This run uses the IHP SG13G2 PDK with a modified .lib file. The gates' delay, capacitance and power values were changed, so the results differ from those of the original IHP SG13G2. The other PDK files (.lef, .gds, wire RC) are unchanged.

[config.mk]
export PLATFORM = ihp-sg13g2
export DESIGN_NAME = free_list
export DESIGN_NICKNAME = d
export VERILOG_FILES = /design/src/rtl/free_list.sv
export SDC_FILE = /design/constraint.sdc
export NUM_CORES = 1
export LEC_CHECK = 0
export ABC_AREA = 1
export BUFFER_PORTS_ARGS = -buffer_cell sg13g2_buf_2
export CAP_MARGIN = 40
export CORE_AREA = 20 20 213 216
export DETAILED_ROUTE_END_ITERATION = 6
export DIE_AREA = 0 0 233 236
export LIB_FILES = /design/modified/sg13g2_stdcell_typ_1p20V_25C.lib
export PLACE_DENSITY = 0.74
export SETUP_SLACK_MARGIN = 0.3
export SLEW_MARGIN = 40
export SYNTH_ARGS = -nofsm -noshare
export SYNTH_HDL_FRONTEND = slang
export SYNTH_SLANG_ARGS = --single-unit
[constraint.sdc]
create_clock -name clock -period 1.5 [get_ports clock]
set_clock_uncertainty 0.15 [all_clocks]
set_input_delay 0.075 -clock clock [delete_from_list [all_inputs] [get_ports clock]]
set_output_delay 0.075 -clock clock [all_outputs]
set_load 0.01 [all_outputs]
[src/rtl/free_list.sv]
// free_list: circular FIFO of free physical register tags for the R10K
// rename stage. Dispatch pops the head tag as T_new; retire pushes the
// ROB's T_free tag back at the tail. A committed copy of the head pointer
// (arch_head) lets a branch_not_taken flush return every speculatively
// allocated tag to the list in a single cycle.
//
// Optional feature: define FREE_LIST_BYPASS_EN to let a tag being retired
// into an empty list be handed to dispatch in the same cycle.
//
// All state updates are written as `<= `SD value`. SD defaults to empty
// and exists only so that an environment can add a delay to every update.

`ifndef SD
`define SD
`endif

module free_list #(
  parameter int NUM_PHYS_REGS = 64,
  parameter int NUM_ARCH_REGS = 32
) (
  input  logic       clock,
  input  logic       reset,
  input  logic       dispatch_en,
  input  logic       retire_valid,
  input  logic [6:0] T_free_in,
  input  logic       branch_not_taken,
  output logic [6:0] T_new_out,
  output logic       free_valid,
  output logic [5:0] free_count,
  output logic       free_list_empty
);

  // ---------------------------------------------------------------------
  // Sizing
  // ---------------------------------------------------------------------
  // The list only ever holds the physical registers that are not currently
  // mapped to an architectural register.
  localparam int DEPTH   = NUM_PHYS_REGS - NUM_ARCH_REGS;
  localparam int PTR_W   = $clog2(DEPTH);
  localparam int COUNT_W = PTR_W + 1;
  localparam int TAG_W   = $clog2(NUM_PHYS_REGS);

  // A T_free value of all ones means the retiring instruction frees no tag.
  localparam logic [6:0]         NO_TAG     = 7'h7F;
  localparam logic [COUNT_W-1:0] FULL_COUNT = COUNT_W'(DEPTH);

  // ---------------------------------------------------------------------
  // State
  // ---------------------------------------------------------------------
  logic [TAG_W-1:0]   entries [DEPTH];
  logic [PTR_W-1:0]   head;       // speculative pop pointer
  logic [PTR_W-1:0]   arch_head;  // pop pointer as of the last retired instruction
  logic [PTR_W-1:0]   tail;       // push pointer
  logic [COUNT_W-1:0] count;      // tags currently allocatable

  // ---------------------------------------------------------------------
  // Per-cycle events
  // ---------------------------------------------------------------------
  logic               flush;
  logic               commit;
  logic               push_req;   // ROB offers a tag this cycle
  logic               push;       // tag is actually written
  logic               pop;        // head tag is actually handed out
  logic               bypass;     // empty list, tag forwarded from T_free_in
  logic               list_empty;
  logic               list_full;

  // Next-state values
  logic [PTR_W-1:0]   head_next;
  logic [PTR_W-1:0]   arch_head_next;
  logic [PTR_W-1:0]   tail_next;
  logic [COUNT_W-1:0] count_next;
  logic [PTR_W-1:0]   flush_span;

  assign flush      = branch_not_taken;
  assign commit     = retire_valid;
  assign push_req   = retire_valid && (T_free_in != NO_TAG);
  assign list_empty = (count == '0);
  assign list_full  = (count == FULL_COUNT);

  // Decide whether the empty-list bypass is active this cycle.
`ifdef FREE_LIST_BYPASS_EN
  // A flush rewinds head anyway, so forwarding a tag then would hand out a
  // tag that the flush immediately reclaims; bypass is held off.
  assign bypass = list_empty && push_req && !flush;
`else
  assign bypass = 1'b0;
`endif

  // ---------------------------------------------------------------------
  // Outputs: zero-latency read of the head entry
  // ---------------------------------------------------------------------
  // Drive the allocation port from the head entry or, when forwarding, from
  // the incoming retire tag.
  always_comb begin
    // NOTE: every output of this block gets a value before any branch so
    // that no path can leave it unassigned and infer a latch.
    free_valid = 1'b0;
    T_new_out  = NO_TAG;
    if (!list_empty) begin
      free_valid = 1'b1;
      T_new_out  = {1'b0, entries[head]};
    end else if (bypass) begin
      free_valid = 1'b1;
      T_new_out  = {1'b0, T_free_in[TAG_W-1:0]};
    end
  end

  assign free_count      = count;
  assign free_list_empty = list_empty;

  // ---------------------------------------------------------------------
  // Event qualification
  // ---------------------------------------------------------------------
  // Resolve which pop and push actually take effect this cycle.
  always_comb begin
    // Dispatch must stall on free_valid; a request without it is a no-op,
    // and a flush discards any pop made in the same cycle.
    pop  = dispatch_en && free_valid && !flush;
    // Pushing into a full list without a matching pop cannot happen in a
    // consistent machine; if it does, the tag is dropped rather than
    // overwriting a live entry.
    push = push_req && !(list_full && !pop);
  end

  // ---------------------------------------------------------------------
  // Next-state computation
  // ---------------------------------------------------------------------
  // Advance the pointers and count; a flush rewinds head to the post-commit
  // arch_head and recomputes the count from the rewound span.
  always_comb begin
    arch_head_next = arch_head + PTR_W'(commit);
    tail_next      = tail + PTR_W'(push);
    flush_span     = tail_next - arch_head_next;

    head_next  = head;
    count_next = count;

    if (flush) begin
      head_next = arch_head_next;
      // Every tag between arch_head and tail is free again. An equal pair
      // of pointers means the ring is completely full, never empty, since
      // no speculative allocation survives the flush.
      if (flush_span == '0) begin
        count_next = FULL_COUNT;
      end else begin
        count_next = {1'b0, flush_span};
      end
    end else begin
      if (pop) begin
        head_next = head + 1'b1;
      end
      // A bypassed pop and its push cancel, leaving the count at zero.
      unique case ({push, pop})
        2'b10:   count_next = count + 1'b1;
        2'b01:   count_next = count - 1'b1;
        default: count_next = count;
      endcase
    end
  end

  // ---------------------------------------------------------------------
  // State registers
  // ---------------------------------------------------------------------
  // Load the initial tag set on reset, otherwise apply this cycle's events.
  always_ff @(posedge clock) begin
    if (reset) begin
      // NOTE: the entry array is reset on purpose: at power-up the list
      // must already hold tags NUM_ARCH_REGS..NUM_PHYS_REGS-1, so it is
      // built from flops rather than an unresettable RAM.
      for (int i = 0; i < DEPTH; i++) begin
        entries[i[PTR_W-1:0]] <= `SD TAG_W'(NUM_ARCH_REGS + i);
      end
      head      <= `SD '0;
      arch_head <= `SD '0;
      tail      <= `SD '0;
      count     <= `SD FULL_COUNT;
    end else begin
      // NOTE: state is updated with non-blocking assignments so every
      // register samples the pre-edge values computed above.
      if (push) begin
        // In a bypass the entry is still written; head simply moves past it.
        entries[tail] <= `SD T_free_in[TAG_W-1:0];
      end
      head      <= `SD head_next;
      arch_head <= `SD arch_head_next;
      tail      <= `SD tail_next;
      count     <= `SD count_next;
    end
  end

endmodule

[ihp-sg13g2_excerpts/config.mk]
# Some lines of ihp-sg13g2/config.mk
# A value set with ?= is a default, which the design's own settings replace.
export DONT_USE_CELLS += \
sg13g2_lgcp_1 \
sg13g2_sighold \
sg13g2_slgcp_1 \
sg13g2_dfrbp_2
export IO_PLACER_V ?= Metal2
export IO_PLACER_H ?= Metal3
export MIN_ROUTING_LAYER    ?= Metal2
export MAX_ROUTING_LAYER    ?= Metal5
[ihp-sg13g2_excerpts/tech.lef]
# Some lines of ihp-sg13g2/lef/sg13g2_tech.lef
LAYER Metal1
  TYPE ROUTING ;
  DIRECTION HORIZONTAL ;
  PITCH 0.42 ;
  WIDTH 0.16 ;
END Metal1
LAYER Metal2
  TYPE ROUTING ;
  DIRECTION VERTICAL ;
  PITCH 0.48 ;
  WIDTH 0.20 ;
END Metal2
LAYER Metal3
  TYPE ROUTING ;
  DIRECTION HORIZONTAL ;
  PITCH 0.42 ;
  WIDTH 0.20 ;
END Metal3
LAYER Metal4
  TYPE ROUTING ;
  DIRECTION VERTICAL ;
  PITCH 0.48 ;
  WIDTH 0.20 ;
END Metal4
LAYER Metal5
  TYPE ROUTING ;
  DIRECTION HORIZONTAL ;
  PITCH 0.42 ;
  WIDTH 0.20 ;
END Metal5
# Some lines of ihp-sg13g2/lef/sg13g2_stdcell.lef
SITE CoreSite
  CLASS CORE ;
  SIZE 0.48 BY 3.78 ;
END CoreSite
[ihp-sg13g2_excerpts/setRC.tcl]
# Some lines of ihp-sg13g2/setRC.tcl
# Resistance in kohm and capacitance in pF, per um of wire. Final timing uses extracted values instead.
set_layer_rc -layer Metal2 -resistance 2.53519E-03 -capacitance 1.69121E-04
set_layer_rc -layer Metal3 -resistance 1.54329E-03 -capacitance 1.82832E-04
set_layer_rc -layer Metal4 -resistance 6.31424E-04 -capacitance 1.66454E-04
set_layer_rc -layer Metal5 -resistance 6.84051E-04 -capacitance 8.57431E-05
set_wire_rc -signal -resistance 2.07259E-03 -capacitance 1.73072E-04
set_wire_rc -clock -resistance 2.48603E-03 -capacitance 1.44812E-04
[ihp-sg13g2_excerpts/modified/cells.lib]
/* modified .lib (not the original values) */
/* Excerpt of the modified library that the flow read. It holds, for a selection of cell families,
   the type with the most total area after synthesis of run 1. It also covers part of the worst
   setup path after synthesis of run 1. Some of that path's arcs have their delay table, with only
   the index points near the path's slews and loads. Further tables are examples, with their first
   few index points only. Other cells, attributes and tables are omitted. */
/* /design/modified/sg13g2_stdcell_typ_1p20V_25C.lib (modified) */
library (sg13g2_stdcell_typ_1p20V_25C) {
  delay_model : table_lookup;
  capacitive_load_unit (1,pf);
  leakage_power_unit : "1pW";
  time_unit : "1ns";
  voltage_unit : "1V";
  nom_voltage : 1.2;
  power_lut_template (POWER_7x7ds1) {
    variable_1 : input_transition_time;
    variable_2 : total_output_net_capacitance;
  }
  lu_table_template (TIMING_DELAY_7x7ds1) {
    variable_1 : input_net_transition;
    variable_2 : total_output_net_capacitance;
  }
  power_lut_template (passive_POWER_7x1ds1) {
    variable_1 : input_transition_time;
  }
  cell (sg13g2_a22oi_1) {
    area : 10.8486;
    cell_leakage_power : 126.367;
    pin (Y) {
      direction : "output";
      function : "!((A1*A2)+(B1*B2))";
      timing () {
        related_pin : "A1";
        timing_sense : negative_unate;
        timing_type : combinational;
        cell_rise (TIMING_DELAY_7x7ds1) {
          index_1 ("0.0186, 0.0966, 0.174");
          index_2 ("0.001, 0.0234, 0.039");
          values ( \
            "0.0665126, 0.228226, 0.339161", \
            "0.100894, 0.269193, 0.380587", \
            "0.12134, 0.303292, 0.415682" \
          );
        }
      }
    }
    pin (A1) {
      direction : "input";
      capacitance : 0.00403469;
    }
    pin (A2) {
      direction : "input";
      capacitance : 0.0040244;
    }
    pin (B1) {
      direction : "input";
      capacitance : 0.00394923;
    }
    pin (B2) {
      direction : "input";
      capacitance : 0.00392001;
    }
  }
  cell (sg13g2_and3_1) {
    area : 12.7008;
    cell_leakage_power : 80.6641;
    pin (X) {
      direction : "output";
      function : "(A*B*C)";
      timing () {
        related_pin : "A";
        timing_sense : positive_unate;
        timing_type : combinational;
        cell_rise (TIMING_DELAY_7x7ds1) {
          index_1 ("0.0186, 0.0966");
          index_2 ("0.001, 0.0234");
          values ( \
            "0.0683243, 0.125786", \
            "0.092492, 0.150342" \
          );
        }
      }
    }
    pin (A) {
      direction : "input";
      capacitance : 0.00309358;
    }
    pin (B) {
      direction : "input";
      capacitance : 0.00306758;
    }
    pin (C) {
      direction : "input";
      capacitance : 0.00307743;
    }
  }
  cell (sg13g2_buf_1) {
    area : 7.2576;
    cell_leakage_power : 93.7694;
    pin (X) {
      direction : "output";
      function : "A";
    }
    pin (A) {
      direction : "input";
      capacitance : 0.00219549;
    }
  }
  cell (sg13g2_buf_8) {
    area : 23.5872;
    pin (X) {
      direction : "output";
      function : "A";
      timing () {
        related_pin : "A";
        timing_sense : positive_unate;
        timing_type : combinational;
        cell_rise (TIMING_DELAY_7x7ds1) {
          index_1 ("0.0186, 0.0966");
          index_2 ("0.001, 0.1872");
          values ( \
            "0.0502834, 0.11584", \
            "0.0843107, 0.150926" \
          );
        }
      }
    }
    pin (A) {
      direction : "input";
      capacitance : 0.00830881;
    }
  }
  cell (sg13g2_dfrbpq_1) {
    area : 48.9888;
    cell_leakage_power : 260.363;
    pin (Q) {
      direction : "output";
      function : "IQ";
      timing () {
        related_pin : "CLK";
        timing_sense : non_unate;
        timing_type : rising_edge;
        cell_rise (TIMING_DELAY_7x7ds1) {
          index_1 ("0.0186, 0.0966");
          index_2 ("0.001, 0.0234, 0.039");
          values ( \
            "0.112545, 0.15952, 0.190708", \
            "0.139596, 0.186985, 0.218256" \
          );
        }
      }
    }
    pin (CLK) {
      direction : "input";
      capacitance : 0.0026035;
      internal_power () {
        rise_power (passive_POWER_7x1ds1) {
          index_1 ("0.0186, 0.0966, 0.174");
          values ( \
            "0.0079537, 0.00767556, 0.00769457" \
          );
        }
      }
    }
    pin (D) {
      direction : "input";
      capacitance : 0.00133444;
    }
    pin (RESET_B) {
      direction : "input";
      capacitance : 0.00478146;
    }
    ff (IQ,IQN) {
      clear : "RESET_B'";
      clocked_on : "CLK";
      next_state : "D";
    }
  }
  cell (sg13g2_inv_1) {
    area : 5.4432;
    cell_leakage_power : 56.7029;
    pin (Y) {
      direction : "output";
      function : "!(A)";
      timing () {
        related_pin : "A";
        timing_sense : negative_unate;
        timing_type : combinational;
        cell_rise (TIMING_DELAY_7x7ds1) {
          index_1 ("0.0186, 0.0966");
          index_2 ("0.001, 0.0234, 0.039");
          values ( \
            "0.0160405, 0.0662196, 0.0999469", \
            "0.0310701, 0.0993556, 0.134427" \
          );
        }
      }
    }
    pin (A) {
      direction : "input";
      capacitance : 0.00369901;
    }
  }
  cell (sg13g2_nand2_1) {
    area : 7.2576;
    cell_leakage_power : 66.6214;
    pin (Y) {
      direction : "output";
      function : "!(A*B)";
      timing () {
        related_pin : "A";
        timing_sense : negative_unate;
        timing_type : combinational;
        cell_rise (TIMING_DELAY_7x7ds1) {
          index_1 ("0.0186, 0.0966");
          index_2 ("0.001, 0.0234");
          values ( \
            "0.0184016, 0.0703568", \
            "0.0354015, 0.104906" \
          );
        }
      }
      internal_power () {
        related_pin : "B";
        rise_power (POWER_7x7ds1) {
          index_1 ("0.0186, 0.0966, 0.174");
          index_2 ("0.001, 0.0234, 0.039");
          values ( \
            "0.00163043, 0.00175375, 0.00173312", \
            "0.00150292, 0.00163996, 0.00164431", \
            "0.00160016, 0.00158842, 0.00161944" \
          );
        }
      }
    }
    pin (A) {
      direction : "input";
      capacitance : 0.00271277;
    }
    pin (B) {
      direction : "input";
      capacitance : 0.00279943;
    }
  }
  cell (sg13g2_nand3_1) {
    area : 9.072;
    pin (Y) {
      direction : "output";
      function : "!(A*B*C)";
      timing () {
        related_pin : "C";
        timing_sense : negative_unate;
        timing_type : combinational;
        cell_rise (TIMING_DELAY_7x7ds1) {
          index_1 ("0.0186, 0.0966, 0.174");
          index_2 ("0.001, 0.0234");
          values ( \
            "0.0254231, 0.0776742", \
            "0.0500204, 0.11307", \
            "0.0642166, 0.14191" \
          );
        }
      }
    }
    pin (A) {
      direction : "input";
      capacitance : 0.00270698;
    }
    pin (B) {
      direction : "input";
      capacitance : 0.00282892;
    }
    pin (C) {
      direction : "input";
      capacitance : 0.00280042;
    }
  }
  cell (sg13g2_nor2_2) {
    area : 10.8864;
    cell_leakage_power : 122.737;
    pin (Y) {
      direction : "output";
      function : "!(A+B)";
      timing () {
        related_pin : "A";
        timing_sense : negative_unate;
        timing_type : combinational;
        cell_fall (TIMING_DELAY_7x7ds1) {
          index_1 ("0.0186, 0.0966, 0.174");
          index_2 ("0.001, 0.0234");
          values ( \
            "0.0203345, 0.0437025", \
            "0.0420453, 0.0790908", \
            "0.0542565, 0.103018" \
          );
        }
      }
    }
    pin (A) {
      direction : "input";
      capacitance : 0.00516495;
    }
    pin (B) {
      direction : "input";
      capacitance : 0.00498784;
    }
  }
  cell (sg13g2_o21ai_1) {
    area : 9.072;
    cell_leakage_power : 94.98;
    pin (Y) {
      direction : "output";
      function : "!((A1+A2)*B1)";
      timing () {
        related_pin : "A1";
        timing_sense : negative_unate;
        timing_type : combinational;
        cell_rise (TIMING_DELAY_7x7ds1) {
          index_1 ("0.0186, 0.0966");
          index_2 ("0.001, 0.0234, 0.039");
          values ( \
            "0.0728572, 0.243753, 0.360773", \
            "0.10393, 0.279075, 0.396402" \
          );
        }
      }
      internal_power () {
        related_pin : "B1";
        rise_power (POWER_7x7ds1) {
          index_1 ("0.0186, 0.0966, 0.174");
          index_2 ("0.001, 0.0234");
          values ( \
            "0.00112199, 0.00146223", \
            "0.00102038, 0.00130586", \
            "0.00111862, 0.00121003" \
          );
        }
      }
    }
    pin (A1) {
      direction : "input";
      capacitance : 0.00357384;
    }
    pin (A2) {
      direction : "input";
      capacitance : 0.00354104;
    }
    pin (B1) {
      direction : "input";
      capacitance : 0.00340221;
    }
  }
  cell (sg13g2_or2_1) {
    area : 9.072;
    cell_leakage_power : 97.6607;
    pin (X) {
      direction : "output";
      function : "(A+B)";
      timing () {
        related_pin : "A";
        timing_sense : positive_unate;
        timing_type : combinational;
        cell_rise (TIMING_DELAY_7x7ds1) {
          index_1 ("0.0186, 0.0966");
          index_2 ("0.001, 0.0234");
          values ( \
            "0.055803, 0.121118", \
            "0.0925951, 0.158428" \
          );
        }
      }
    }
    pin (A) {
      direction : "input";
      capacitance : 0.00224656;
    }
    pin (B) {
      direction : "input";
      capacitance : 0.00209038;
    }
  }
  cell (sg13g2_tiehi) {
    area : 7.2576;
    cell_leakage_power : 42.9689;
    pin (L_HI) {
      direction : "output";
      function : "1";
    }
  }
  cell (sg13g2_xnor2_1) {
    area : 14.5152;
    cell_leakage_power : 198.662;
    pin (Y) {
      direction : "output";
      function : "!(A^B)";
      timing () {
        related_pin : "B";
        timing_sense : non_unate;
        timing_type : combinational;
        cell_rise (TIMING_DELAY_7x7ds1) {
          index_1 ("0.0186, 0.0966, 0.174");
          index_2 ("0.001, 0.0234, 0.039");
          values ( \
            "0.0325266, 0.124345, 0.186461", \
            "0.052053, 0.149194, 0.21151", \
            "0.0642991, 0.172843, 0.235828" \
          );
        }
      }
    }
    pin (A) {
      direction : "input";
      capacitance : 0.00708346;
    }
    pin (B) {
      direction : "input";
      capacitance : 0.00641127;
    }
  }
}
# results with the modified .lib
Yosys cells after proc, flatten, opt, wreduce, memory -nomap -nowiden:

Memories as Yosys holds them, arrays and structs flattened. A register that Yosys moved wholly into a read port is not among the register bits.
Cells that the tools add are included.
W data, S select, Z words.

* bits in registers: 21
* latch bits: 0
* memory bits (writable): 192
* memory bits (read-only): 0
* input port bits: 12
* word-level logic and storage cells: 45
* memories kept: 1

Memories
* entries: depth 32, width 6, read ports 1, clocked after Yosys merged registers in 1, write ports 32, line 50 `logic [TAG_W-1:0] entries [DEPTH];`

* add/sub/neg operators: 6
* $mul: 0
* divide/modulo/power cells: 0
* magnitude comparators: 0
* eq/ne operators: 4
* shift-type cells: 0
* mux-type cells: 17
* bitwise operators: 0
* reductions and logical operators: 13

Operator list (number)
* $mux W5: 5
* $mux W6: 3
* $pmux W6 S2: 1
* $add A5 B1 Y5: 2
* $mux W1: 7
* $mux W7: 1
* $ne A7 B7 Y1 const B: 1
* $add A6 B1 Y6 const B: 1
* $eq A6 B6 Y1 const B: 1
* $logic_not A6 Y1: 1
* $reduce_or A6 Y1: 1
* $sub A6 B1 Y6 const B: 1
* $add A5 B1 Y5 const B: 1
* $logic_and A1 B1 Y1: 5
* $logic_not A5 Y1: 1
* $sub A5 B5 Y5: 1
* $logic_not A1 Y1: 3
* $reduce_bool A3 Y1: 1
* $eq A2 B1 Y1 const B: 1
* $eq A2 B2 Y1 const B: 1
* $reduce_bool A2 Y1: 1

Longest topological paths before layout:

Gate-level depths: netlist of run 1.

* depth in word-level cells: 13
* depth in mapped cells: 22
* mapped depth without buffers: 21

Least setup slack after synthesis of run 1:

OpenSTA, ideal clock, no wires.

* path type: register to register
* start point: register count[0] (netlist: free_count[0])
* end point: register count[5] (netlist: free_count[5])
* setup time: 84 ps
* arrival time: 1187 ps
* required time: 1266 ps
* setup slack: 79 ps
* stages on the path, launching flop included: 20
* path buffers: 1
* clock period less this slack: 1421 ps
* cells stage by stage: dfrbpq_1 nor2_2 nand3_1 buf_8 nand3_1 nand2_2 nand2_2 nor2_2 xnor2_1 xnor2_1 nand2_2 nand2_2 nand2_2 nand2_2 nand2_2 nand2_1 nand2_2 nand2_2 nand2_2 nand2_2

* cells in the longest elaborated chain, start to end: 13
* elaborated cells on any way between the ends: 20

Ends and longest elaborated chain
* from (decl): line 54 `logic [COUNT_W-1:0] count;`
* from (signal assigned): line 177 `` count <= `SD FULL_COUNT; ``
* from (signal assigned): line 188 `` count <= `SD count_next; ``
* $logic_not A6 Y1 *: line 78 `assign list_empty = (count == '0);`
* $mux W1 *: line 100 `if (!list_empty) begin`
* net free_valid: line 28 `output logic free_valid,`
* $logic_and A1 B1 Y1 * (2 in a row): line 119 `pop = dispatch_en && free_valid && !flush;`
* $logic_not A1 Y1: line 123 `push = push_req && !(list_full && !pop);`
* $logic_and A1 B1 Y1: line 123
* $logic_not A1 Y1: line 123
* $logic_and A1 B1 Y1: line 123
* $add A5 B1 Y5: line 133 `tail_next = tail + PTR_W'(push);`
* $sub A5 B5 Y5: line 134 `flush_span = tail_next - arch_head_next;`
* $logic_not A5 Y1: line 144 `if (flush_span == '0) begin`
* $mux W6: line 144
* $mux W6: line 139 `if (flush) begin`

The timed path passes the listed nets; every way through them passes the cells marked *.
A chain may end at the register's enable or synchronous reset.

Cells and area after synthesis of run 1, for the excerpt's cell types:

Instances and area
* dfrbpq_1: number 218, total area 10679.6 um^2
* nand2_1: number 195, total area 1415.2 um^2
* o21ai_1: number 148, total area 1342.7 um^2
* a22oi_1: number 114, total area 1236.7 um^2
* nand3_1: number 130, total area 1179.4 um^2
* inv_1: number 185, total area 1007.0 um^2
* buf_1: number 74, total area 537.1 um^2
* nor2_2: number 28, total area 304.8 um^2
* xnor2_1: number 12, total area 174.2 um^2
* and3_1: number 6, total area 76.2 um^2
* buf_8: number 1, total area 23.6 um^2
* or2_1: number 1, total area 9.1 um^2
* tiehi: number 1, total area 7.3 um^2
* other types (17): number 222, total area 2112.0 um^2
* total: number 1335, total area 20104.7 um^2

Worst setup path after synthesis of run 1, arc by arc:

OpenSTA, ideal clock, no wires.

* path type: register to register
* clock arrival at the launching flip-flop: 0.0000 ns

Arcs
* dfrbpq_1: timing arc CLK -> Q, edge in and out rise -> rise, input slew 0.0000 ns, output load 0.0282 pF, arc delay 0.1625 ns, output arrival 0.1625 ns
* nor2_2: timing arc A -> Y, edge in and out rise -> fall, input slew 0.0880 ns, output load 0.0057 pF, arc delay 0.0471 ns, output arrival 0.2096 ns
* nand3_1: timing arc C -> Y, edge in and out fall -> rise, input slew 0.0287 ns, output load 0.0084 pF, arc delay 0.0465 ns, output arrival 0.2560 ns
* buf_8: timing arc A -> X, edge in and out rise -> rise, input slew 0.0450 ns, output load 0.0310 pF, arc delay 0.0724 ns, output arrival 0.3284 ns
* nand3_1: timing arc A -> Y, edge in and out rise -> fall, input slew 0.0270 ns, output load 0.0182 pF, arc delay 0.1235 ns, output arrival 0.4519 ns
* nand2_2: timing arc A -> Y, edge in and out fall -> rise, input slew 0.1388 ns, output load 0.0081 pF, arc delay 0.0485 ns, output arrival 0.5005 ns
* nand2_2: timing arc A -> Y, edge in and out rise -> fall, input slew 0.0392 ns, output load 0.0294 pF, arc delay 0.0802 ns, output arrival 0.5807 ns
* nor2_2: timing arc B -> Y, edge in and out fall -> rise, input slew 0.0801 ns, output load 0.0183 pF, arc delay 0.0930 ns, output arrival 0.6737 ns
* xnor2_1: timing arc B -> Y, edge in and out rise -> rise, input slew 0.0857 ns, output load 0.0112 pF, arc delay 0.0934 ns, output arrival 0.7670 ns
* xnor2_1: timing arc B -> Y, edge in and out rise -> rise, input slew 0.0887 ns, output load 0.0112 pF, arc delay 0.0940 ns, output arrival 0.8611 ns
* nand2_2: timing arc B -> Y, edge in and out rise -> fall, input slew 0.0887 ns, output load 0.0079 pF, arc delay 0.0580 ns, output arrival 0.9191 ns
* nand2_2: timing arc A -> Y, edge in and out fall -> rise, input slew 0.0346 ns, output load 0.0119 pF, arc delay 0.0334 ns, output arrival 0.9525 ns
* nand2_2: timing arc A -> Y, edge in and out rise -> fall, input slew 0.0331 ns, output load 0.0078 pF, arc delay 0.0383 ns, output arrival 0.9908 ns
* nand2_2: timing arc A -> Y, edge in and out fall -> rise, input slew 0.0353 ns, output load 0.0053 pF, arc delay 0.0253 ns, output arrival 1.0160 ns
* nand2_2: timing arc A -> Y, edge in and out rise -> fall, input slew 0.0253 ns, output load 0.0054 pF, arc delay 0.0318 ns, output arrival 1.0478 ns
* nand2_1: timing arc A -> Y, edge in and out fall -> rise, input slew 0.0242 ns, output load 0.0053 pF, arc delay 0.0300 ns, output arrival 1.0778 ns
* nand2_2: timing arc A -> Y, edge in and out rise -> fall, input slew 0.0344 ns, output load 0.0052 pF, arc delay 0.0337 ns, output arrival 1.1114 ns
* nand2_2: timing arc A -> Y, edge in and out fall -> rise, input slew 0.0258 ns, output load 0.0053 pF, arc delay 0.0232 ns, output arrival 1.1347 ns
* nand2_2: timing arc A -> Y, edge in and out rise -> fall, input slew 0.0261 ns, output load 0.0052 pF, arc delay 0.0317 ns, output arrival 1.1664 ns
* nand2_2: timing arc A -> Y, edge in and out fall -> rise, input slew 0.0380 ns, output load 0.0013 pF, arc delay 0.0207 ns, output arrival 1.1871 ns

* arrival time: 1.1871 ns
* required time: 1.2662 ns
* setup slack: 0.0792 ns

# results with the modified .lib
==> impl_metrics.tcl, run 1 <==
set metrics [dict create \
    status "finished, violations left" \
    violations "negative setup slack" \
    numPortBuffers 26 \
    drt_iter0_drc 737 \
    final_cells 1812 \
    drt_wl_total_um 44600 \
    ys.warnings.count 1 \
    hold_violations 0 \
    drc 0 \
    period_needed_ns 1.60 \
    final_nets 1825 \
    cts_buffers 33 \
    rsz0062_at_grt "yes" \
    start_kind "flop" \
    timing.hold.ws_ns 0.0226 \
    final_common_cell "tiehi" \
    htree_levels 2 \
    end_kind "output port" \
    die_area_mm2 0.0550 \
    drv_fanout 0 \
    pwr-share-seq_pct 53.2 \
    p_per_area_mw_per_mm2 393 \
    overflow 0 \
    pre_cts_ws_ns -0.0877 \
    clkPwrFrac_pct 34.9 \
    hpwlAfterDp_um 31600 \
    postLayoutCellArea_mm2 0.0263 \
    max-vdd-ir-drop_mv 18.2 \
    power.net_switching_uw 2520 \
    clockRootBuffer "buf_8" \
    hp-class "in2reg" \
    ys_ff_latch 218 \
    grt_max_degree 9 \
    p_int_uw 7820 \
    final_util_pct 70.9 \
    viasPerCell 5.77 \
    track_usage_pct 10.5 \
    antenna_found_initial 0 \
    area_delta_synth_final_pct 30.8 \
    initial_core_util_pct 54.2 \
    synthCells 1335 \
    synth_ff_type "dfrbpq_1" \
    antenna_left 0 \
    layout_common_cells "tiehi, dfrbpq_1, inv_1" \
    switching_share_pct 24.4 \
    first_pass_iters 4 \
    finalSetupViolations 6 \
    fin_crit_sh_pct 106 \
    leakage_uw 0.632 \
    post_drt_wl_per_cell_um 24.6 \
    tap_cells 0 \
    maxCapViolCount 0 \
    max-clock-path-buffers 3 \
    cts_sinks 218 \
    required_ns 1.27 \
    synth_seq_area_share_pct 53.1 \
    rows 51 \
    fp.dieW_um 233 \
    clk_pin_slew_worst_paths_ns 0.02 \
    fin_ws_ns -0.0962 \
    synthDistinctLibCells 30 \
    dp_cells 1632 \
    insertedDiodeCount 0 \
    drv_slew 0 \
    core_mm2 0.0371 \
    crit_fanout 8 \
    syn_area_mm2 0.0201 \
    gp_congestion 0.478 \
    num_vias 10500 \
    clk_latency_ns 0.26 \
    final_layout_size_suffix_gt1_share_pct 22.9 \
    synth.avg_cell_area_um2 15.1 \
    cts_tree "built" \
    grt_first_pass_wirelength_um 67800 \
    fillers 1712 \
    grt_pass1_vias 10300 \
    combPwrFrac_pct 11.9 \
    dpl-instance-area_mm2 0.0225 \
    die_h_um 236 \
    worstMarginPinSlew_ns 0.293 \
    path_class "reg2out" \
    ios 27 \
    cp_data_arrival_time_ns 1.37 \
    fmax_ghz 0.626 \
    relSlewSlack_pct 88.3 \
]
[layout make-up]
cell class                 instances  area (µm²)  share of cell area [%]
tie                              218        1580                    6.01
sequential                       218       10700                    40.7
clock buffer                      34        1430                    5.45
timing repair buffer             301        3240                    12.3
multi-input combinational        832        8090                    30.8
inverter                         209        1270                    4.82
[critical path: stages, from the launching register on]
cell      delay (ns)
dfrbpq_2        0.17
buf_8           0.09
buf_8           0.07
buf_8           0.07
buf_2           0.07
o21ai_1         0.12
nand3_1         0.11
nand3_1         0.05
nand3_1         0.08
a21o_1          0.17
buf_2           0.09
[repair_timing]
action                                  CTS  global route
setup buffers                           116            26
hold endpoints to repair                 18             0
resized for setup                       133           127
hold buffers                              4             0
pin swaps                                83            71
endpoints found under the setup margin  198           214
[flip-flops by register name, summed over array words and instances, names as in the netlist, named ones only]
signal      flops
entries       192
head            5
tail            5
free_count      6
arch_head       5
[logic make-up (layout without fill, tap and decap cells)]
| group | after synthesis | count (layout) | share of synthesized area, % |
|---|---|---|---|
| AO/OA/AOI/OAI | 332 | 332 | 16.2 |
| buffers and inverters | 284 | 544 | 8.68 |
| XOR/XNOR | 16 | 16 | 1.16 |
| AND/OR/NAND/NOR | 484 | 484 | 20.8 |
| flip-flops | 218 | 218 | 53.1 |
| other | 1 | 218 | 0.0361 |
[path summary, 6_finish.rpt]
path	startpoint	to	slack [ns]	depth (start not counted)
worst min register to register	entries[19][3]	entries[19][3]	0.06	2
worst min-delay path	T_free_in[0]	entries[3][0]	0.02	3
worst max-delay path	flop	T_new_out[1]	-0.1	10
worst max register to register	free_count[4]	tail[1]	0.07	16
[power by group through the flow]
stage,logic (µW),registers (µW),clock network (µW)
2_1_floorplan,645,5530,0
3_3_place_gp,960,5540,0
3_5_place_dp,973,5540,0
4_1_cts,1100,5500,3640
5_1_grt,1360,5500,3840
6_report,1230,5500,3610
[metal layers]
metal,GRT usage (%),up-vias,part of all wire [%],routed length (µm)
Metal5,0,-,0.065,29
Metal4,0.483,8,5.3,2380
Metal3,15.6,315,41,18400
Metal2,27.5,4787,53,23800
Metal1,-,5344,-,-
[through the flow]
stage	power (µW)	setup TNS (ns)
after global placement	6500	-0.0104
after global routing	10700	-1.14
final	10300	-0.457
after detailed placement	6520	-0.0945
after CTS	10200	-0.484
after floorplan	6170	0
[cells in the mapped netlist, drive strengths merged (2+ instances only)]
cell | count | area, µm²
nand3b | 6 | 76.2
inv | 209 | 1180
xor2 | 4 | 58.1
buf | 75 | 561
a21oi | 64 | 591
and2 | 2 | 18.1
a22oi | 114 | 1240
o21ai | 148 | 1340
nor3 | 13 | 169
nor2b | 3 | 27.2
and3 | 6 | 76.2
nand2 | 231 | 1810
dfrbpq | 218 | 10700
xnor2 | 12 | 174
nor4 | 2 | 21.8
nand2b | 27 | 245
nor2 | 62 | 552
a21o | 5 | 63.5
nand3 | 130 | 1180
Power figures use the tool's default switching activity.
==> run 2: changes to the inputs <==
- CAP_MARGIN: 40 -> unset
- CORE_AREA: 20 20 213 216 -> 20 20 183 251
- DIE_AREA: 0 0 233 236 -> 0 0 203 271
# results with the modified .lib
==> impl_metrics.tcl, run 2 (synthesis gave the netlist of run 1 again) <==
set metrics [dict create \
    status "finished, violations left" \
    violations "negative hold slack, negative setup slack" \
    htree_levels 2 \
    hold_violations 1 \
    viasPerCell 5.96 \
    overflow 0 \
    tap_cells 0 \
    min-delay-start "reset" \
    final_common_cell "tiehi" \
    hpwlAfterDp_um 32700 \
    hp-class "in2reg" \
    final_layout_size_suffix_gt1_share_pct 22.1 \
    fp.dieW_um 203 \
    core_mm2 0.0369 \
    numPortBuffers 26 \
    area_delta_synth_final_pct 31.5 \
    grt_first_pass_wirelength_um 69900 \
    drc 0 \
    post_drt_wl_per_cell_um 25.6 \
    largest-register "entries" \
    p_per_area_mw_per_mm2 393 \
    first_pass_iters 4 \
    clockRootBuffer "buf_8" \
    drt_wl_total_um 46300 \
    rsz0062_at_grt "yes" \
    crit_fanout 8 \
    period_needed_ns 1.65 \
    end_kind "output port" \
    largest_register_ffs 192 \
    cp_data_arrival_time_ns 1.42 \
    clk_latency_ns 0.26 \
    worstMarginPinSlew_ns 0.298 \
    initial_core_util_pct 54.5 \
    finalSetupViolations 6 \
    ios 27 \
    leakage_uw 0.624 \
    max-vdd-ir-drop_mv 17.4 \
    fin_crit_sh_pct 110 \
    drt_iter0_drc 808 \
    gp_congestion 0.488 \
    grt_max_degree 9 \
    layout_common_cells "tiehi, dfrbpq_1, inv_1" \
    grt_pass1_vias 10300 \
    relSlewSlack_pct 88.1 \
    timing.hold.ws_ns -0.00151 \
    dpl-instance-area_mm2 0.0225 \
    required_ns 1.27 \
    cts_sinks 218 \
    max-clock-path-buffers 3 \
    track_usage_pct 10.8 \
    fin_ws_ns -0.147 \
    insertedDiodeCount 0 \
    start_kind "flop" \
    die_area_mm2 0.0550 \
    cts_tree "built" \
    clk_pin_slew_worst_paths_ns 0.02 \
    antenna_found_initial 0 \
    reg2reg_from "free_count[4]" \
    num_vias 10800 \
    rows 60 \
    fmax_ghz 0.607 \
    final_util_pct 71.7 \
    final_nets 1818 \
    cts_buffers 33 \
    maxCapViolCount 0 \
    die_h_um 271 \
    path_class "reg2out" \
    postLayoutCellArea_mm2 0.0264 \
    antenna_left 0 \
    drv_fanout 0 \
    drv_slew 0 \
]
## run 2: cell types whose count changed in the layout (fill, tap and decap cells not counted), moves of 3 or more
cell and change:
inv_2 -6, inv_1 +3, nand2_2 -3, a21oi_2 +3, buf_2 -21, nand2_1 +3, a21oi_1 -3, buf_8 +10
inv_4 +3, dlygate4sd3_1 +3
## run 2: worst paths after layout
kind	cells past startpoint	slack, ns	end
worst max-delay path	10	-0.15	T_new_out[5]
worst min-delay path	3	-0.002	tail[0]
worst max register to register	20	0.04	free_count[5]
worst min register to register	2	0.07	entries[2][3]
## run 2: cell type report
class	instances	area, µm²
inverter	209	1270
sequential	218	10700
multi-input combinational	832	8090
fill	1683	10500
timing repair buffer	294	3370
tie	218	1580
clock buffer	34	1430
## run 2: power breakdown
group | internal (µW) | switching, µW | total (µW)
clock network | 2010 | 1620 | 3630
registers | 5450 | 44.6 | 5490
logic | 380 | 887 | 1270
total | 7840 | 2550 | 10400
## run 2: per-stage QoR
| stage | setup WS [ns] | hold slack (ns) | TNS [ns] | cells | total power (µW) |
|---|---|---|---|---|---|
| floorplan | 0.0885 | 0.0529 | 0 | 1552 | 6170 |
| global placement | 0.0602 | 0.0617 | 0 | 1628 | 6530 |
| detailed placement | -0.0130 | 0.0631 | -0.0130 | 1628 | 6550 |
| CTS | -0.131 | 0.00177 | -0.715 | 1763 | 10200 |
| global route | -0.283 | 0.00913 | -2.36 | 1805 | 10700 |
| finish | -0.147 | -0.00151 | -0.676 | 1805 | 10400 |
## run 2: what timing repair did
action	4_1_cts	5_1_grt
hold buffers	6	1
resized for setup	127	109
setup endpoints to repair	213	216
endpoints found under the hold margin	12	1
gates cloned	0	0
setup buffers	95	41
pin swaps	74	72
## run 2: worst max-delay path: stages, from the launching register on
cell	delay (ns)
dfrbpq_2	0.16
buf_8	0.08
buf_16	0.07
buf_16	0.06
o21ai_1	0.06
a21oi_1	0.10
o21ai_1	0.12
a21oi_1	0.14
nor3_2	0.05
o21ai_1	0.19
buf_2	0.13
## run 2: layer usage
| layer | up-vias | wire (µm) | GRT usage, % |
|---|---|---|---|
| Metal2 | 4913 | 25500 | 30.2 |
| Metal1 | 5324 | - | - |
| Metal4 | 4 | 3900 | 1.14 |
| Metal3 | 517 | 16900 | 14.1 |
| Metal5 | - | 38 | 0 |
==> run 3: changes to the inputs <==
- ABC_AREA: 1 -> unset
- CORE_AREA: 20 20 183 251 -> 20 20 185 253
- DIE_AREA: 0 0 203 271 -> 0 0 205 273
- MAX_ROUTING_LAYER: unset -> Metal4
# results with the modified .lib
==> impl_metrics.tcl, run 3 <==
set metrics [dict create \
    status "finished, violations left" \
    violations "negative setup slack" \
    critPathMaxStageDelay_ns 0.30 \
    power.total_uw 10700 \
    grt_pass1_vias 9464 \
    maxCapViolCount 0 \
    dpl-instance-area_mm2 0.0237 \
    synth.most_common_cell "dfrbpq_1" \
    core_mm2 0.0373 \
    r2r_cells 12 \
    insertedDiodeCount 0 \
    crit_end "T_new_out[2]" \
    final_util_pct 74.6 \
    clockRootBuffer "buf_8" \
    cts_tree "built" \
    drt_iter0_drc 653 \
    antenna_left 0 \
    cts_sinks 218 \
    combPwrFrac_pct 14.3 \
    postLayoutCellArea_mm2 0.0279 \
    synth_top_area_cell "dfrbpq_1" \
    die_area_mm2 0.0560 \
    drv_slew 0 \
    die_h_um 273 \
    drt_wl_total_um 46000 \
    rows 60 \
    hp-class "in2reg" \
    period_needed_ns 1.68 \
    p_per_area_mw_per_mm2 385 \
    leakage_uw 0.626 \
    initial_core_util_pct 55.1 \
    largest-register "entries" \
    ys.warnings.count 1 \
    synthDistinctLibCells 40 \
    cts_buffers 33 \
    drc 0 \
    p_int_uw 8060 \
    worstMarginPinSlew_ns 0.319 \
    synth.top_cells.by_area "dfrbpq_1, mux4_1, o21ai_1" \
    synth_common_cells "dfrbpq_1, o21ai_1, buf_1" \
    cp_data_arrival_time_ns 1.46 \
    ios 27 \
    final_common_cell "tiehi" \
    layout_common_cells "tiehi, dfrbpq_1, o21ai_1" \
    max-clock-path-buffers 3 \
    antenna_found_initial 0 \
    hpwlAfterDp_um 31800 \
    viasPerCell 6.30 \
    fin_crit_sh_pct 112 \
    path_class "reg2out" \
    crit_top_cell "mux4_1" \
    clkPwrFrac_pct 34.1 \
    track_usage_pct 14.7 \
    synth_seq_area_share_pct 51.9 \
    drv_fanout 0 \
    crit_slowest_cell "mux4_1" \
    end_kind "output port" \
    syn_area_mm2 0.0206 \
    pwr-share-seq_pct 51.6 \
    synth_top_area_share_pct 51.9 \
    fp.dieW_um 205 \
    crit_fanout 4 \
    rrSetupSlack_ns -0.06 \
    hold_violations 0 \
    synthCells 1082 \
    power.net_switching_uw 2670 \
    final_layout_size_suffix_gt1_share_pct 26.9 \
    first_pass_iters 5 \
    rsz0062_at_grt "yes" \
    grt_first_pass_wirelength_um 69200 \
    worstReg2RegEnd "free_count[5]" \
    post_drt_wl_per_cell_um 29.8 \
    largest_register_ffs 192 \
    htree_levels 2 \
    reg2reg_from "free_count[5]" \
    final_nets 1558 \
    clk_latency_ns 0.26 \
    start_kind "flop" \
    gp_congestion 0.587 \
    fillers 1428 \
    crit_buf_inv 3 \
    grt_max_degree 9 \
    synth_ff_type "dfrbpq_1" \
    crit_family "multiplexers" \
    area_delta_synth_final_pct 35.5 \
    tns_ns -0.962 \
    finalSetupViolations 15 \
    relSlewSlack_pct 87.3 \
    overflow 0 \
    required_ns 1.27 \
    fmax_ghz 0.595 \
    cp_cell_sequence "buf_8 > buf_16 > mux4_1 > mux4_1 > nand2_2 > nand3_1 > buf_2" \
    switching_share_pct 24.9 \
    worst-path-stages 7 \
    ys_ff_latch 218 \
    num_vias 9726 \
    synth.avg_cell_area_um2 19.0 \
    tap_cells 0 \
    max-vdd-ir-drop_mv 10.5 \
    numPortBuffers 26 \
    clk_pin_slew_worst_paths_ns 0.02 \
    fin_ws_ns -0.181 \
]
run 3: cell types whose count changed after synthesis, moves of 27 or more:
cell,previous run,this run
a22oi_1,114,3
inv_1,185,16
mux4_1,0,58
nand2_1,195,62
nand2_2,36,1
nand3_1,130,11
nand3b_1,6,51
nor2_2,28,1
nor3_1,6,61
o21ai_1,148,211
run 3: cell families (layout without fill, tap and decap cells):
group,Yosys count,count (layout),synth area share [%]
compound gates,302,302,13.6
buf+inv,142,388,6.04
mux,63,63,11.2
xor+xnor,25,25,1.76
flops,218,218,51.9
simple gates,331,331,15.4
other cells,1,218,0.0353
run 3: how the worst min path moves through the flow:
stage | from | to | slack (ns) | cells past startpoint
after floorplan | free_count[1] | free_count[1] | 0.05 | 0
after global placement | entries[17][2] | entries[17][2] | 0.07 | 2
after detailed placement | entries[0][4] | entries[0][4] | 0.07 | 2
after CTS | reset | tail[1] | 0.003 | 3
after global routing | reset | arch_head[3] | 0.02 | 3
final | reset | arch_head[3] | 0.007 | 3
run 3: cell type report:
| class | count | area, µm² | share of cell area (%) |
|---|---|---|---|
| repair buffers | 337 | 4520 | 16.2 |
| multi-input cells | 721 | 9550 | 34.3 |
| flip-flops and latches | 218 | 10700 | 38.4 |
| tie cells | 218 | 1580 | 5.68 |
| inverters | 17 | 96.2 | 0.345 |
| clock buffers | 34 | 1430 | 5.14 |
run 3: worst register-to-register path, stage delays in order, from the launching register on:
cell	delay (ns)
dfrbpq_1	0.13
nor2b_2	0.09
and4_2	0.16
buf_2	0.08
nor3_2	0.03
o21ai_1	0.10
nand3_1	0.12
buf_1	0.09
mux2_1	0.15
nor3_2	0.08
xnor2_1	0.09
buf_1	0.08
a21o_1	0.12
run 3: timing repair:
item | CTS | global route
resized for setup | 256 | 75
setup buffers | 44 | 28
cloned | 0 | 0
hold buffers | 2 | 0
hold endpoints to repair | 4 | 0
endpoints found under the setup margin | 215 | 218
pin swaps | 56 | 35
run 3: metrics by stage:
stage          hold slack, ns  worst slack, ns  std cells
6_report              0.00720           -0.181       1545
5_1_grt                0.0239           -0.224       1545
4_1_cts               0.00320           -0.186       1517
3_5_place_dp           0.0720           -0.125       1437
3_3_place_gp           0.0671          -0.0838       1437
2_1_floorplan          0.0515           0.0114       1299
run 3: power groups by stage:
stage                     Sequential (µW)  Combinational, µW  Clock (µW)
after floorplan                      5550                864           0
after global routing                 5550               1660        3830
after global placement               5570               1230           0
after CTS                            5540               1420        3630
final                                5540               1530        3650
after detailed placement             5570               1240           0
run 3: layer usage:
layer,up-vias,wire length (µm),GRT usage (%)
Metal3,336,16800,13.5
Metal4,0,3070,1.26
Metal5,-,0,-
Metal2,4567,26200,29.8
Metal1,4823,-,-
